File: src/rtl/output_stream_tx.sv
// output_stream_tx: requantizes 32-bit accumulations, buffers them in a FIFO
// and streams them onto the shared con_* bus once it has been taken over.
// Optional build macro: OUTPUT_STREAM_RELU_EN clamps negative results to zero.
module output_stream_tx #(
  parameter int IO_DATA_WIDTH      = 16,
  parameter int ACCUMULATION_WIDTH = 32,
  parameter int FEATURE_MAP_WIDTH  = 64,
  parameter int FEATURE_MAP_HEIGHT = 64,
  parameter int OUTPUT_NB_CHANNELS = 32,
  parameter int FIFO_DEPTH         = 8,
  parameter int BURST_THRESHOLD    = 4,
  parameter int OUT_SHIFT          = 8
) (
  input  logic                                  clk,
  input  logic                                  arst_n_in,
  input  logic                                  acc_valid,
  output logic                                  acc_ready,
  input  logic [ACCUMULATION_WIDTH-1:0]         acc_data,
  input  logic [$clog2(FEATURE_MAP_WIDTH)-1:0]  acc_x,
  input  logic [$clog2(FEATURE_MAP_HEIGHT)-1:0] acc_y,
  input  logic [$clog2(OUTPUT_NB_CHANNELS)-1:0] acc_ch,
  input  logic                                  acc_last,
  input  logic                                  bus_free,
  output logic [IO_DATA_WIDTH-1:0]              con_1,
  output logic [IO_DATA_WIDTH-1:0]              con_2,
  output logic [IO_DATA_WIDTH-1:0]              con_3,
  input  logic                                  con_ready,
  output logic                                  output_valid,
  output logic [$clog2(FEATURE_MAP_WIDTH)-1:0]  output_x,
  output logic [$clog2(FEATURE_MAP_HEIGHT)-1:0] output_y,
  output logic [$clog2(OUTPUT_NB_CHANNELS)-1:0] output_ch,
  output logic                                  driving_cons,
  output logic                                  tx_busy
);

  localparam int DW  = IO_DATA_WIDTH;
  localparam int AW  = ACCUMULATION_WIDTH;
  localparam int XW  = $clog2(FEATURE_MAP_WIDTH);
  localparam int YW  = $clog2(FEATURE_MAP_HEIGHT);
  localparam int CHW = $clog2(OUTPUT_NB_CHANNELS);
  localparam int PW  = $clog2(FIFO_DEPTH);
  localparam int CW  = PW + 1;
  localparam int EW  = DW + XW + YW + CHW;

  // Saturation bounds expressed at accumulation width; MIN is the bitwise
  // complement of MAX in two's complement.
  localparam logic signed [AW-1:0] SAT_MAX_C = AW'((64'sd1 <<< (DW - 1)) - 64'sd1);
  localparam logic signed [AW-1:0] SAT_MIN_C = ~SAT_MAX_C;

  typedef enum logic [1:0] {
    ST_IDLE     = 2'd0,
    ST_TURN_ON  = 2'd1,
    ST_SEND     = 2'd2,
    ST_TURN_OFF = 2'd3
  } state_t;

  // Arithmetic shift followed by clamping into the output lane range.
  function automatic logic [DW-1:0] requant(input logic signed [AW-1:0] a);
    logic signed [AW-1:0] sh;
    logic [DW-1:0]        r;
    sh = a >>> OUT_SHIFT;
`ifdef OUTPUT_STREAM_RELU_EN
    if (sh[AW-1]) begin
      r = {DW{1'b0}};
    end else if (sh > SAT_MAX_C) begin
      r = SAT_MAX_C[DW-1:0];
    end else begin
      r = sh[DW-1:0];
    end
`else
    if (sh > SAT_MAX_C) begin
      r = SAT_MAX_C[DW-1:0];
    end else if (sh < SAT_MIN_C) begin
      r = SAT_MIN_C[DW-1:0];
    end else begin
      r = sh[DW-1:0];
    end
`endif
    return r;
  endfunction

  state_t         state_r, state_nxt_s;
  logic [EW-1:0]  mem_r [FIFO_DEPTH];
  logic [PW-1:0]  wr_ptr_r, rd_ptr_r;
  logic [CW-1:0]  count_r;
  logic           pending_last_r;
  logic           push_s, pop_s, head_valid_s, drive_s, send_done_s;
  logic [EW-1:0]  head_s;

  assign acc_ready    = (count_r != CW'(FIFO_DEPTH));
  assign push_s       = acc_valid && acc_ready;
  assign head_valid_s = (state_r == ST_SEND) && (count_r != {CW{1'b0}});
  assign pop_s        = head_valid_s && con_ready;
  assign head_s       = mem_r[rd_ptr_r];

  // Result storage; contents need no reset since occupancy is tracked separately.
  always_ff @(posedge clk) begin
    if (push_s) begin
      mem_r[wr_ptr_r] <= {requant($signed(acc_data)), acc_x, acc_y, acc_ch};
    end
  end

  // FIFO pointers and occupancy.
  always_ff @(posedge clk or negedge arst_n_in) begin
    if (!arst_n_in) begin
      wr_ptr_r <= {PW{1'b0}};
      rd_ptr_r <= {PW{1'b0}};
      count_r  <= {CW{1'b0}};
    end else begin
      if (push_s) wr_ptr_r <= wr_ptr_r + PW'(1);
      if (pop_s)  rd_ptr_r <= rd_ptr_r + PW'(1);
      case ({push_s, pop_s})
        2'b10:   count_r <= count_r + CW'(1);
        2'b01:   count_r <= count_r - CW'(1);
        default: count_r <= count_r;
      endcase
    end
  end

  // Remembers that the layer's final result is buffered so a short tail still flushes.
  always_ff @(posedge clk or negedge arst_n_in) begin
    if (!arst_n_in) begin
      pending_last_r <= 1'b0;
    end else if (push_s && acc_last) begin
      pending_last_r <= 1'b1;
    end else if (send_done_s) begin
      pending_last_r <= 1'b0;
    end else begin
      pending_last_r <= pending_last_r;
    end
  end

  // Bus ownership state register.
  always_ff @(posedge clk or negedge arst_n_in) begin
    if (!arst_n_in) begin
      state_r <= ST_IDLE;
    end else begin
      state_r <= state_nxt_s;
    end
  end

  // Bus ownership sequencing: acquire, stream until drained, release with a gap.
  always_comb begin
    state_nxt_s = state_r;
    drive_s     = 1'b0;
    send_done_s = 1'b0;
    case (state_r)
      ST_IDLE: begin
        if (bus_free && ((count_r >= CW'(BURST_THRESHOLD)) ||
                         (pending_last_r && (count_r != {CW{1'b0}})))) begin
          state_nxt_s = ST_TURN_ON;
        end else begin
          state_nxt_s = ST_IDLE;
        end
      end
      ST_TURN_ON: begin
        drive_s     = 1'b1;
        state_nxt_s = ST_SEND;
      end
      ST_SEND: begin
        drive_s = 1'b1;
        if ((count_r == {CW{1'b0}}) || (pop_s && !push_s && (count_r == CW'(1)))) begin
          send_done_s = 1'b1;
          state_nxt_s = ST_TURN_OFF;
        end else begin
          state_nxt_s = ST_SEND;
        end
      end
      ST_TURN_OFF: begin
        state_nxt_s = ST_IDLE;
      end
      default: begin
        state_nxt_s = ST_IDLE;
      end
    endcase
  end

  assign driving_cons = drive_s;
  assign output_valid = head_valid_s;
  assign con_1        = head_valid_s ? head_s[EW-1 -: DW]          : {DW{1'b0}};
  assign output_x     = head_valid_s ? head_s[YW+CHW +: XW]        : {XW{1'b0}};
  assign output_y     = head_valid_s ? head_s[CHW +: YW]           : {YW{1'b0}};
  assign output_ch    = head_valid_s ? head_s[CHW-1:0]             : {CHW{1'b0}};
  assign con_2        = {DW{1'b0}};
  assign con_3        = {DW{1'b0}};
  assign tx_busy      = (count_r != {CW{1'b0}}) || (state_r != ST_IDLE);

endmodule
File: config.mk
export PLATFORM = ihp-sg13g2
export DESIGN_NAME = output_stream_tx
export DESIGN_NICKNAME = d
export VERILOG_FILES = /design/src/rtl/output_stream_tx.sv
export SDC_FILE = /design/constraint.sdc
export NUM_CORES = 1
export LEC_CHECK = 0
export BUFFER_PORTS_ARGS = -buffer_cell sg13g2_buf_1
export CELL_PAD_IN_SITES_DETAIL_PLACEMENT = 1
export CELL_PAD_IN_SITES_GLOBAL_PLACEMENT = 1
export CORE_ASPECT_RATIO = 1.75
export CORE_MARGIN = 18
export CORE_UTILIZATION = 40
export CTS_CLUSTER_DIAMETER = 50
export DETAILED_ROUTE_END_ITERATION = 8
export PLACE_DENSITY_LB_ADDON = 0.1
export SETUP_SLACK_MARGIN = 0.3
export SYNTH_ARGS = -nofsm -noshare
export SYNTH_HDL_FRONTEND = slang
export SYNTH_SLANG_ARGS = --single-unit
File: constraint.sdc
create_clock -name clk -period 1.19 [get_ports clk]
set_input_delay 0.119 -clock clk [delete_from_list [all_inputs] [get_ports clk]]
set_output_delay 0.119 -clock clk [all_outputs]
set_load 0.01 [all_outputs]
* Word-level counts from Yosys, hierarchy flattened
Memory sizes are Yosys's and may differ from the RTL's. Cells that the tools add are included.
Cells by class: multiplexer cells 18, reduce and logical (&&, ||, !) cells 19, equal/unequal tests 7, add/subtract/negate cells 4, magnitude comparators 3
Operators by type and width (number):
- 16-bit two-way mux | 4
- 24-bit by 16-bit greater-than comparator with 1-bit output (second input constant) | 1
- 24-bit by 16-bit less-than comparator with 1-bit output (second input constant) | 1
- 6-bit two-way mux | 2
- 1-bit two-way mux | 9
- 1-bit logical AND | 8
- 2-bit one-hot mux with 4 select lines | 1
- 4-bit one-hot mux with 2 select lines | 1
- 3-bit by 1-bit adder with 3-bit output (second input constant) | 2
- 2-bit equality test (second input constant) | 3
- 2-bit nonzero test | 3
- 5-bit two-way mux | 1
- 4-bit by 1-bit adder with 4-bit output (second input constant) | 1
- 2-bit by 1-bit equality test with 1-bit output (second input constant) | 2
- 4-bit by 1-bit equality test with 1-bit output (second input constant) | 1
- 4-bit by 3-bit greater-or-equal comparator with 1-bit output (second input constant) | 1
- 4-bit logical NOT | 1
- 4-bit != test (second input constant) | 1
- 4-bit nonzero test | 1
- 4-bit by 1-bit subtractor with 4-bit output (second input constant) | 1
- 1-bit logical OR | 3
- 2-bit logical NOT | 1
- 2-bit OR reduction | 1
- 1-bit logical NOT | 1
Word-level totals: register bits after elaboration 13, bits in writable memories 264, word-level logic and storage cells 57, bits of input ports 55, memories 1, output and inout port bits 69
Memory list:
- mem_r | words 8, bits a word 33, read ports 1, clocked after Yosys merged registers in 0, wr ports 1, line 83 | logic [EW-1:0] mem_r [FIFO_DEPTH];

* Logic depth before layout (Yosys ltp)
Gate-level depths: netlist of the first run.
depth after elaboration 10, depth in mapped cells 8, depth with buffers taken out 5

* Least setup slack after synthesis of the first run
Ideal clock, no wire load.
path kind register -> register, start point reg count_r[3], end point mem mem_r[7][17] (netlist bit), period minus slack after synthesis 1110 ps, required time 1068 ps, setup time 122 ps, data arrival time 988 ps, slack 80 ps, cell stages (with the launch flop) 8, path buffers 3, path through dfrbpq_1 -> buf_16 -> nor2b_2 -> a21oi_2 -> and4_2 -> buf_8 -> buf_8 -> mux2_1
On the way: longest elaborated chain between the ends 4
Ends and longest elaborated chain:
- from (decl) | line 85 | logic [CW-1:0] count_r;
- from (signal assigned) | line 108 | count_r <= {CW{1'b0}};
- from (signal assigned) | line 113 | 2'b10: count_r <= count_r + CW'(1);
- from (signal assigned) | line 114 | 2'b01: count_r <= count_r - CW'(1);
- 4-bit != test | line 90 | assign acc_ready = (count_r != CW'(FIFO_DEPTH));
- 1-bit logical AND | line 91 | assign push_s = acc_valid && acc_ready;
- 1-bit two-way mux | line 98 | if (push_s) begin
- 1-bit two-way mux (not written as such) | line 99 | mem_r[wr_ptr_r] <= {requant($signed(acc_data)), acc_x, acc_y, acc_ch};
- to (decl) | line 83
No other way between the ends.

* Worst setup path after layout of the first run
start point reg rd_ptr_r[0], end point out output_x[5]
On the way: longest elaborated chain between the ends 2
Ends and longest elaborated chain:
- from (decl) | line 84 | logic [PW-1:0] wr_ptr_r, rd_ptr_r;
- from (signal assigned) | line 107 | rd_ptr_r <= {PW{1'b0}};
- from (signal assigned) | line 111 | if (pop_s) rd_ptr_r <= rd_ptr_r + PW'(1);
- memory 8 x 33 bit
- 6-bit two-way mux | line 181 | assign output_x = head_valid_s ? head_s[YW+CHW +: XW] : {XW{1'b0}};
- to (decl) | line 29 | output logic [$clog2(FEATURE_MAP_WIDTH)-1:0] output_x,
No other way between the ends.

==> results of run 1 <==
cell families (layout without fill, tap and decap cells):
group / Yosys count / in the layout / share of synthesized area
xor gates and xnor gates: 9 / 9 / 0.00517
DFF: 277 / 277 / 0.537
other: 2 / 296 / 0.000574
and+or+nand+nor: 145 / 145 / 0.0511
buffers and inverters: 148 / 344 / 0.0952
muxes: 330 / 330 / 0.289
AOI/OAI and AO/OA: 58 / 58 / 0.0215
metrics by stage:
stage / cell area, um^2 / worst slack [ns] / power [mW]
after global routing: 32700 / -0.250 / 46.7
after detailed placement: 27600 / -0.0637 / 33.1
after floorplan: 27800 / 0.116 / 30.1
after global placement: 27600 / -0.0401 / 32.9
final: 32700 / -0.127 / 44.8
after CTS: 31900 / -0.186 / 44.6
routing by layer:
metal | GRT usage | vias up
Metal3 | 0.115 | 45
Metal1 | - | 4425
Metal5 | 0 | -
Metal4 | 0 | 0
Metal2 | 0.202 | 3836
power breakdown:
group / internal [mW] / switching (mW)
Clock: 6.14 / 3.01
Sequential: 19.0 / 1.63
Combinational: 9.60 / 5.36
Total: 34.8 / 10.0
state kept, by name (all words and copies together) (netlist names):
| name | count |
|---|---|
| wr_ptr_r | 3 |
| mem_r | 264 |
| rd_ptr_r | 3 |
| pending_last_r | 1 |
| count_r | 4 |
| state_r | 2 |
Yosys cell counts (5+ instances only):
cell,number,area [um^2]
o21ai_1,19,172
nand2b_1,35,318
mux4_1,66,2510
buf_2,16,145
mux2_1,258,4680
nor2_1,5,36.3
buf_8,24,566
mux2_2,6,120
nand3_1,24,218
buf_1,50,363
dfrbpq_1,277,13600
a21oi_1,35,318
nor2b_1,5,45.4
nor3_1,18,163
buf_4,37,537
xnor2_1,7,102
buf_16,17,771
nand2_1,40,290
final cells by class:
class | count | area, um^2 | area share
timing repair buffer | 282 | 5040 | 0.154
tie | 296 | 2150 | 0.0658
clock buffer | 51 | 2270 | 0.0695
multi-input combinational | 542 | 9530 | 0.292
inverter | 4 | 36.3 | 0.00111
clock inverter | 7 | 49.0 | 0.00150
sequential | 277 | 13600 | 0.416
timing repair:
item | 4_1_cts | 5_1_grt
pin swaps | 28 | 15
endpoints found under the hold margin | 1 | 0
endpoints found under the setup margin | 311 | 312
gates resized for setup | 206 | 51
setup buffers | 37 | 18
hold buffers | 1 | 0
how the worst max path moves through the flow:
| stage | from | endpoint |
|---|---|---|
| 6_report | rd_ptr_r[0]$_DFFE_PN0P_ | output_x[5] |
| 5_1_grt | rd_ptr_r[0]$_DFFE_PN0P_ | output_x[5] |
| 4_1_cts | rd_ptr_r[0]$_DFFE_PN0P_ | output_y[1] |
| 3_5_place_dp | count_r[3]$_DFFE_PN0P_ | mem_r[6][11]$_DFFE_PP_ |
| 3_3_place_gp | count_r[3]$_DFFE_PN0P_ | mem_r[6][30]$_DFFE_PP_ |
| 2_1_floorplan | count_r[3]$_DFFE_PN0P_ | mem_r[5][10]$_DFFE_PP_ |
placed cells by master (no fill, tap or decap), types with 3 or more instances in the layout:
| cell | netlist | routed |
|---|---|---|
| buf_16 | 17 | 97 |
| mux2_1 | 258 | 258 |
| mux4_1 | 66 | 66 |
| buf_2 | 16 | 58 |
| tielo | 1 | 32 |
| a21oi_2 | 1 | 32 |
| dfrbpq_2 | 0 | 7 |
| buf_1 | 50 | 104 |
| nor3_1 | 18 | 17 |
| nand4_1 | 3 | 3 |
| nand2_1 | 40 | 25 |
| nand2_2 | 0 | 15 |
| nor2_1 | 5 | 4 |
| xnor2_1 | 7 | 7 |
| buf_4 | 37 | 12 |
| buf_8 | 24 | 61 |
| nand3_1 | 24 | 24 |
| mux2_2 | 6 | 6 |
| tiehi | 1 | 264 |
| o21ai_1 | 19 | 19 |
| dfrbpq_1 | 277 | 270 |
| a21oi_1 | 35 | 4 |
| nor2b_1 | 5 | 4 |
| inv_2 | 1 | 4 |
| inv_1 | 3 | 5 |
| nand2b_1 | 35 | 35 |
worst register-to-register path, stage delays in order, from the launching register on:
cell and delay (ns):
dfrbpq_2 0.19, nor2_2 0.04, buf_1 0.06, buf_1 0.07, a21oi_2 0.13, buf_8 0.12, nand3_1 0.18, buf_4 0.17
buf_16 0.10, mux2_1 0.14
==> impl_results.md, run 1 <==
- CP required: 1.07 ns
- Critical path type: flip-flop to output port
- P&R area growth vs syn: 29.2%
- Grt total ovfl: 0
- TritonCTS buffer count: 46
- Worst Setup End Kind: output port
- WHS Endpoint: pending_last_r$_DFFE_PN0P_
- Die width: 226 um
- Metal2 Routed Length: 28,200 um
- Max-fanout violation count: 0
- Worst Tran Pin Value: 0.416 ns
- Gpl congestion: 0.499
- Reg2reg start: count_r[1]$_DFFE_PN0P_
- First-pass DRT Iterations: 4
- Placed Instances: 1,345
- Minimum clock period: 1.32 ns
- Status: finished with violations
- R2r endpoint: mem_r[1][30]$_DFFE_PP_
- Number of fill cells: 3,622
- Max VDD drop: 11.0 mV
- Skew-Pair Late Insertion Delay: 0.27 ns
- Pwr Density: 1370 nW/um^2
- Synthesis warning total: 1
- Worst min path class: input port to flip-flop
- Rel. slew slack: 0.834
- Max_cap viols: 0
- CP cell instances: buf_16, buf_16, buf_1, mux4_1, nand2b_1, a21oi_2, buf_2
- Fin. max-slew vios: 0
- Proportion of layout cells with a drive suffix above 1: 0.208
- Hold slack: 0.0762 ns
- Core Util, Final: 0.524
- Post-route insts no fill: 1,459
- Period utilization: 1.11
- Placeable Area: 62,400 um^2
- Post-Syn Area: 25,300 um^2
- Routed wire length: 48,700 um
- CP bufs+invs: 4
- CTS tree: built
- Num Clock Sinks: 277
- Final Setup Violations: 295
- Launching element type of the critical path: flip-flop
- Htree depth: 3
- Nets: 1,504
- Post-route worst setup slack: -0.127 ns
- Final hold vios: 0
- First-pass GRT wire length: 72,900 um
- CP max stage cell: mux4_1
- TAP cells: 0
- IO Count: 124
- Cells after synthesis: 969
- Post-synthesis average cell area: 26.1 um^2
- Top Family by Delay on Critical Path: buffers and inverters
- DR top layer: Metal4
- Setup TNS: -18.23 ns
- Clock tree buffer depth: 3
- All-Layer GR Usage: 0.0771
- DR WL Metal4: 454 um
- Failing checks: setup timing
- Number of synthesized register bits: 277
- Routed Antenna Nets: 0
- Post-synth cell types: 37
- Port Buffer Count: 83
- Most numerous cell on the critical path: buf_16
- Die ar.: 83,300 um^2
- Post-DP HPWL: 34,900 um
- Largest net degree at the start of global routing: 9
- Row cnt: 87
- Root Buffer: buf_16
- Avg WL per Cell: 33.4 um
- Worst Path Arrival: 1.20 ns
- Worst path depth: 7
- Clk pin slew, worst setup/hold paths: 0.02 ns
- Die Ht: 369 um
- Routed Metal3 length: 20,000 um
- Hold path start: acc_last
- Initial antenna violation count: 0
- Crit-path max cell delay: 0.23 ns
- Post-synthesis sequential area ratio: 0.537
- Ys flop type: dfrbpq_1
- Hold path depth: 3
- Initial core utilization: 0.405
- DR iter-0 viols: 362
- RSZ-0062 raised after global routing: yes
- DR vias: 8,306
- Fmax: 759 MHz
- Vias in the first global route: 9,390
- FF-to-FF path depth: 9
- # diodes: 0
- Drc violations: 0
- Worst Skew: 0.00494 ns
- LEAKAGE: 2050 nW
- CP Max Fanout: 6
- Worst reg2reg setup slack: -0.12 ns
- Vias/cell: 5.69
No activity file was read; power rests on OpenSTA's default activity.
==> run 2, diff against run 1 <==
Settings changed: CORE_UTILIZATION 40 to 45, GPL_ROUTABILITY_DRIVEN set to 0.
==> run 2 against run 1 <==
  * The flow still finishes with violations (setup timing)
  * Count of clock-buffer cells in the layout decreased by 1
  * Register-to-register slack improved by 0.02 ns
  * Sequential share of layout area decreased by 0.74 points
  * Via count about the same
  * Flip-flop and latch count unchanged
  * Critical path type unchanged
  * Largest power group unchanged
==> impl_results.md, run 2 (synthesized netlist as in run 1, its figures left out) <==
- Registers with the most flip-flops: mem_r: 264 flops, count_r: 4 flops
- TritonCTS buffer count: 45 (-2.2%)
- All-Layer GR Usage: 0.0839 (+0.00689)
- Die width: 215 um (-4.8%)
- Largest net degree at the start of global routing: 9 (unchanged)
- Max_cap viols: 0 (unchanged)
- Max VDD drop: 9.93 mV (-9.7%)
- Row cnt: 82 (-5.7%)
- IO Count: 124 (unchanged)
- Initial core utilization: 0.457 (+0.0513)
- Placed Instances: 1,348 (+0.22%)
- Most frequent cells in the layout: 272 x dfrbpq_1, 264 x tiehi, 258 x mux2_1
- RSZ-0062 raised after global routing: yes
- Routed wire length: 47,800 um (-1.9%)
- Failing checks: setup timing
- CTS tree: built
- Final hold vios: 0 (unchanged)
- Skew-Pair Late Insertion Delay: 0.27 ns (about the same)
- Critical path type: flip-flop to output port
- Avg WL per Cell: 32.5 um (-2.7%)
- Worst Tran Pin Value: 0.235 ns (-0.182 ns)
- Port Buffer Count: 83 (unchanged)
- Worst Path Arrival: 1.22 ns (+0.02 ns)
- Root Buffer: buf_16
- Die ar.: 75,200 um^2 (-9.7%)
- First-pass GRT wire length: 71,500 um (-1.9%)
- Routed Antenna Nets: 0 (unchanged)
- Status: finished with violations
- Worst Skew: 0.00687 ns (+0.00193 ns)
- Vias in the first global route: 9,368 (-0.23%)
- Drc violations: 0 (unchanged)
- Fin. max-slew vios: 0 (unchanged)
- Num Clock Sinks: 277 (unchanged)
- Vias/cell: 5.64 (-0.92%)
- Pwr Density: 1360 nW/um^2 (-1.0%)
- Clk pin slew, worst setup/hold paths: 0.03 ns (about the same)
- Minimum clock period: 1.34 ns (+0.0208 ns)
- Final Setup Violations: 297 (+0.68%)
- Max FFs per register: 264 (unchanged)
- CP Max Fanout: 3 (-3)
- Clock tree buffer depth: 3 (unchanged)
- Number of fill cells: 3,071 (-15%)
- Post-route worst setup slack: -0.148 ns (-0.0208 ns)
- DR iter-0 viols: 405 (+12%)
- Setup TNS: -17.43 ns (+0.804 ns)
- Launching element type of the critical path: flip-flop
- TAP cells: 0 (unchanged)
- Worst Setup End Kind: output port
- Hold slack: 0.0747 ns (-0.00149 ns)
- # diodes: 0 (unchanged)
- Initial antenna violation count: 0 (unchanged)
- Fmax: 748 MHz (-1.6%)
- Htree depth: 3 (unchanged)
- Die Ht: 350 um (-5.2%)
- DR vias: 8,303 (-0.036%)
- LEAKAGE: 1580 nW (-23%)
- Proportion of layout cells with a drive suffix above 1: 0.217 (+0.00904)
- Placeable Area: 55,300 um^2 (-11%)
- Period utilization: 1.12 (+0.0175)
- First-pass DRT Iterations: 4 (unchanged)
- CP required: 1.07 ns (about the same)
- Core Util, Final: 0.601 (+0.0769)
- Most common cell after layout, fill and taps aside: dfrbpq_1
- Post-DP HPWL: 34,300 um (-1.6%)
- Rel. slew slack: 0.906 (+0.0724)
- Max-fanout violation count: 0 (unchanged)
- Largest register by flop count: mem_r
- P&R area growth vs syn: 31.5%
- Post-route insts no fill: 1,472 (+0.89%)
- Nets: 1,519 (+1.0%)
- Grt total ovfl: 0 (unchanged)
- Worst min path class: input port to flip-flop
==> run 2: cell types whose count changed in the layout (fill, tap and decap cells not counted) <==
cell	before	now
dfrbpq_1	270	272
buf_2	58	59
nand2_1	25	28
inv_1	5	4
buf_8	61	66
buf_16	97	107
buf_4	12	17
buf_1	104	98
nand2_2	15	12
dfrbpq_2	7	5
nor3_2	1	2
nor3_1	17	16
inv_4	1	0
==> run 2: timing repair <==
item | in CTS | in global routing
gates resized for setup | 210 | 85
hold buffers | 1 | 0
pin swaps | 8 | 16
hold endpoints to repair | 1 | 0
setup endpoints to repair | 311 | 313
setup buffers | 43 | 25
==> run 2: power breakdown <==
group | internal [mW] | switching [mW]
sequential | 19.0 | 1.67
clock | 6.06 | 2.95
combinational | 10.0 | 5.39
total | 35.1 | 10.0
==> run 2: metal layers <==
layer / vias to the layer above / track usage / wire, um
Metal1: 4464 / - / -
Metal2: 3795 / 0.228 / 29100
Metal3: 44 / 0.118 / 18400
Metal4: 0 / 0 / 298
Metal5: - / 0 / 0
==> run 2: final timing paths <==
path,startpoint,to,slack (ns),depth (start not counted)
hold / removal,acc_last,pending_last_r$_DFFE_PN0P_,0.07,3
setup / recovery,rd_ptr_r[0]$_DFFE_PN0P_,con_1[0],-0.15,7
setup reg to reg,count_r[3]$_DFFE_PN0P_,mem_r[3][7]$_DFFE_PP_,-0.10,9
max in group asynchronous,arst_n_in,rd_ptr_r[2]$_DFFE_PN0P_,0.78,2
min in group asynchronous,arst_n_in,count_r[3]$_DFFE_PN0P_,0.21,1
hold reg to reg,pending_last_r$_DFFE_PN0P_,pending_last_r$_DFFE_PN0P_,0.31,1
==> run 2: critical path, cell delays in order, from the launching register on <==
cell	delay (ns)
dfrbpq_2	0.21
buf_1	0.09
buf_8	0.09
buf_16	0.08
mux4_1	0.19
nand2b_1	0.09
a21oi_2	0.09
buf_2	0.10
==> run 2: layout make-up <==
cell class,instances,area (um^2),area share
Tie cell,296,2150,0.0646
Clock inverter,5,32.7,0.000982
Multi-Input combinational cell,542,9530,0.287
Timing Repair Buffer,298,5670,0.171
Sequential cell,277,13600,0.408
Clock buffer,50,2250,0.0676
Inverter,4,36.3,0.00109
==> run 2: per-stage QoR <==
| step | area [um^2] | power (mW) | setup WS, ns |
|---|---|---|---|
| floorplan | 27800 | 30.1 | 0.116 |
| global placement | 27700 | 32.8 | -0.0331 |
| detailed placement | 27700 | 33.0 | -0.0367 |
| CTS | 32300 | 44.3 | -0.187 |
| global route | 33200 | 47.0 | -0.255 |
| finish | 33200 | 45.1 | -0.148 |
==> run 3, diff against run 2 <==
Settings changed: SKIP_CTS_REPAIR_TIMING set to 1.
==> run 3 against run 2 <==
  * The flow still finishes with violations (setup timing)
  * Register-to-register slack about the same
  * Largest power group unchanged
  * Sequential share of layout area up 0.93 points
  * Critical endpoint is now output_x[1]
  * Cell count down 0.41%
  * Highest routed layer unchanged
==> impl_results.md, run 3 (synthesized netlist as in run 1, its figures left out) <==
- Status: finished with violations
- Failing checks: setup timing
- Max VDD drop: 11.4 mV (+15%)
- IO Count: 124 (unchanged)
- CTS tree: built
- Hold path start: acc_last
- Routed Antenna Nets: 0 (unchanged)
- Max FFs per register: 264 (unchanged)
- Top Family by Delay on Critical Path: buffers and inverters
- Sequential power share: 0.468 (+0.009)
- TAP cells: 0 (unchanged)
- Initial core utilization: 0.457 (unchanged)
- Reg2reg start: count_r[3]$_DFFE_PN0P_
- Post-route worst setup slack: -0.127 ns (+0.0201 ns)
- Vias/cell: 5.61 (-0.47%)
- Die width: 215 um (unchanged)
- Largest net degree at the start of global routing: 9 (unchanged)
- Htree depth: 3 (unchanged)
- Skew-Pair Late Insertion Delay: 0.27 ns (about the same)
- Period utilization: 1.11 (-0.0169)
- LEAKAGE: 1600 nW (+1.8%)
- Critical path type: flip-flop to output port
- # diodes: 0 (unchanged)
- Most common cell after layout, fill and taps aside: dfrbpq_1
- DR iter-0 viols: 405 (unchanged)
- TritonCTS buffer count: 45 (unchanged)
- Worst Tran Pin Value: 0.235 ns (+0.000750 ns)
- Worst Path Arrival: 1.20 ns (-0.02 ns)
- DR vias: 8,230 (-0.88%)
- Most frequent cells in the layout: 272 x dfrbpq_1, 264 x tiehi, 258 x mux2_1
- Die ar.: 75,200 um^2 (unchanged)
- Largest register by flop count: mem_r
- Final hold vios: 0 (unchanged)
- Root Buffer: buf_16
- First-pass DRT Iterations: 4 (unchanged)
- Max_cap viols: 0 (unchanged)
- Crit. Startpoint: rd_ptr_r[0]$_DFFE_PN0P_
- Registers with the most flip-flops: mem_r: 264 flops, count_r: 4 flops
- Internal Pwr Total: 34.5 mW (-1.8%)
- Grt total ovfl: 0 (unchanged)
- Worst min path class: input port to flip-flop
- Worst reg2reg setup slack: -0.09 ns (about the same)
- Core Util, Final: 0.587 (-0.0134)
- Crit-path max cell delay: 0.21 ns (about the same)
- Setup TNS: -8.18 ns (+9.25 ns)
- Fin. max-slew vios: 0 (unchanged)
- Post-route insts no fill: 1,466 (-0.41%)
- CP cell instances: buf_8, buf_16, mux4_1, nand2b_1, a21oi_2, buf_2
- Vias in the first global route: 9,132 (-2.5%)
- Rel. slew slack: 0.906 (about the same)
- Clk pin slew, worst setup/hold paths: 0.03 ns (about the same)
- Final Setup Violations: 195 (-34%)
- All-Layer GR Usage: 0.0812 (-0.00277)
- First-pass GRT wire length: 69,100 um (-3.4%)
- Comb pwr share: 0.328 (-0.013)
- CP required: 1.07 ns (about the same)
- Post-DP HPWL: 34,300 um (unchanged)
- Worst Skew: 0.00641 ns (-0.000457 ns)
- Row cnt: 82 (unchanged)
- Num Clock Sinks: 277 (unchanged)
- Worst Setup End Kind: output port
- Minimum clock period: 1.32 ns (-0.0201 ns)
- Clock power frac: 0.204 (+0.004)
- CP bufs+invs: 3 (-1)
- CP Max Fanout: 8 (+5)
- Number of fill cells: 3,114 (+1.4%)
- Initial antenna violation count: 0 (unchanged)
- Routed wire length: 46,900 um (-1.9%)
- Pwr Density: 1360 nW/um^2 (+0.33%)
- Max-fanout violation count: 0 (unchanged)
- Proportion of layout cells with a drive suffix above 1: 0.198 (-0.0189)
- P&R area growth vs syn: 28.6%
- RSZ-0062 raised after global routing: yes
- Port Buffer Count: 83 (unchanged)
- Placed Instances: 1,348 (unchanged)
- Nets: 1,513 (-0.39%)
- Avg WL per Cell: 32.0 um (-1.5%)
- Fraction of power spent switching nets: 0.221 (-0.000961)
- Clock tree buffer depth: 3 (unchanged)
- Die Ht: 350 um (unchanged)
- Fmax: 759 MHz (+1.5%)
- Launching element type of the critical path: flip-flop
- Net Sw Power: 9.78 mW (-2.3%)
- Placeable Area: 55,300 um^2 (unchanged)
- CP max stage cell: dfrbpq_2
- Drc violations: 0 (unchanged)
## run 3: worst min-delay path, cell delays in order
cell and delay, ns:
buf_1 0.05, and2_1 0.06, a21o_1 0.07
## run 3: area by class of cell
class                           count  area, um^2  area share
Clock buffer                       50        2250      0.0691
Timing Repair Buffer              292        5010       0.154
Multi-Input combinational cell    542        9460       0.291
Clock inverter                      5        32.7     0.00100
Inverter                            4        29.0    0.000893
Sequential cell                   277       13600       0.418
Tie cell                          296        2150      0.0661
## run 3: power by group through the flow
stage	Combinational, mW	Clock (mW)	Sequential, mW
after floorplan	10.1	0	20.1
after CTS	12.3	9.11	20.7
after global routing	15.6	9.44	21.1
final	14.5	9.02	20.7
after detailed placement	12.2	0	20.8
after global placement	12.1	0	20.7
## run 3: path summary, 6_finish.rpt
check                                             endpoint  depth (start not counted)
max in group asynchronous          rd_ptr_r[2]$_DFFE_PN0P_                          2
worst max register to register       mem_r[0][7]$_DFFE_PP_                          8
worst min-delay path            pending_last_r$_DFFE_PN0P_                          3
min in group asynchronous           count_r[3]$_DFFE_PN0P_                          1
worst min register to register  pending_last_r$_DFFE_PN0P_                          1
worst max-delay path                           output_x[1]                          6
## run 3: layer usage
layer,share of wire,vias up,routed length (um),GRT usage
Metal1,-,4447,-,-
Metal2,0.60,3743,28300,0.218
Metal3,0.39,40,18300,0.116
Metal5,0,-,0,0
Metal4,0.0068,0,319,0
## run 3: metrics by stage
| stage | power, mW | area (um^2) | setup WS (ns) | hold WS, ns |
|---|---|---|---|---|
| 4_1_cts | 42.2 | 30000 | -0.317 | -0.0115 |
| 5_1_grt | 46.1 | 32500 | -0.239 | 0.0336 |
| 2_1_floorplan | 30.1 | 27800 | 0.116 | 0.216 |
| 6_report | 44.2 | 32500 | -0.127 | 0.0689 |
| 3_5_place_dp | 33.0 | 27700 | -0.0367 | 0.297 |
| 3_3_place_gp | 32.8 | 27700 | -0.0331 | 0.290 |
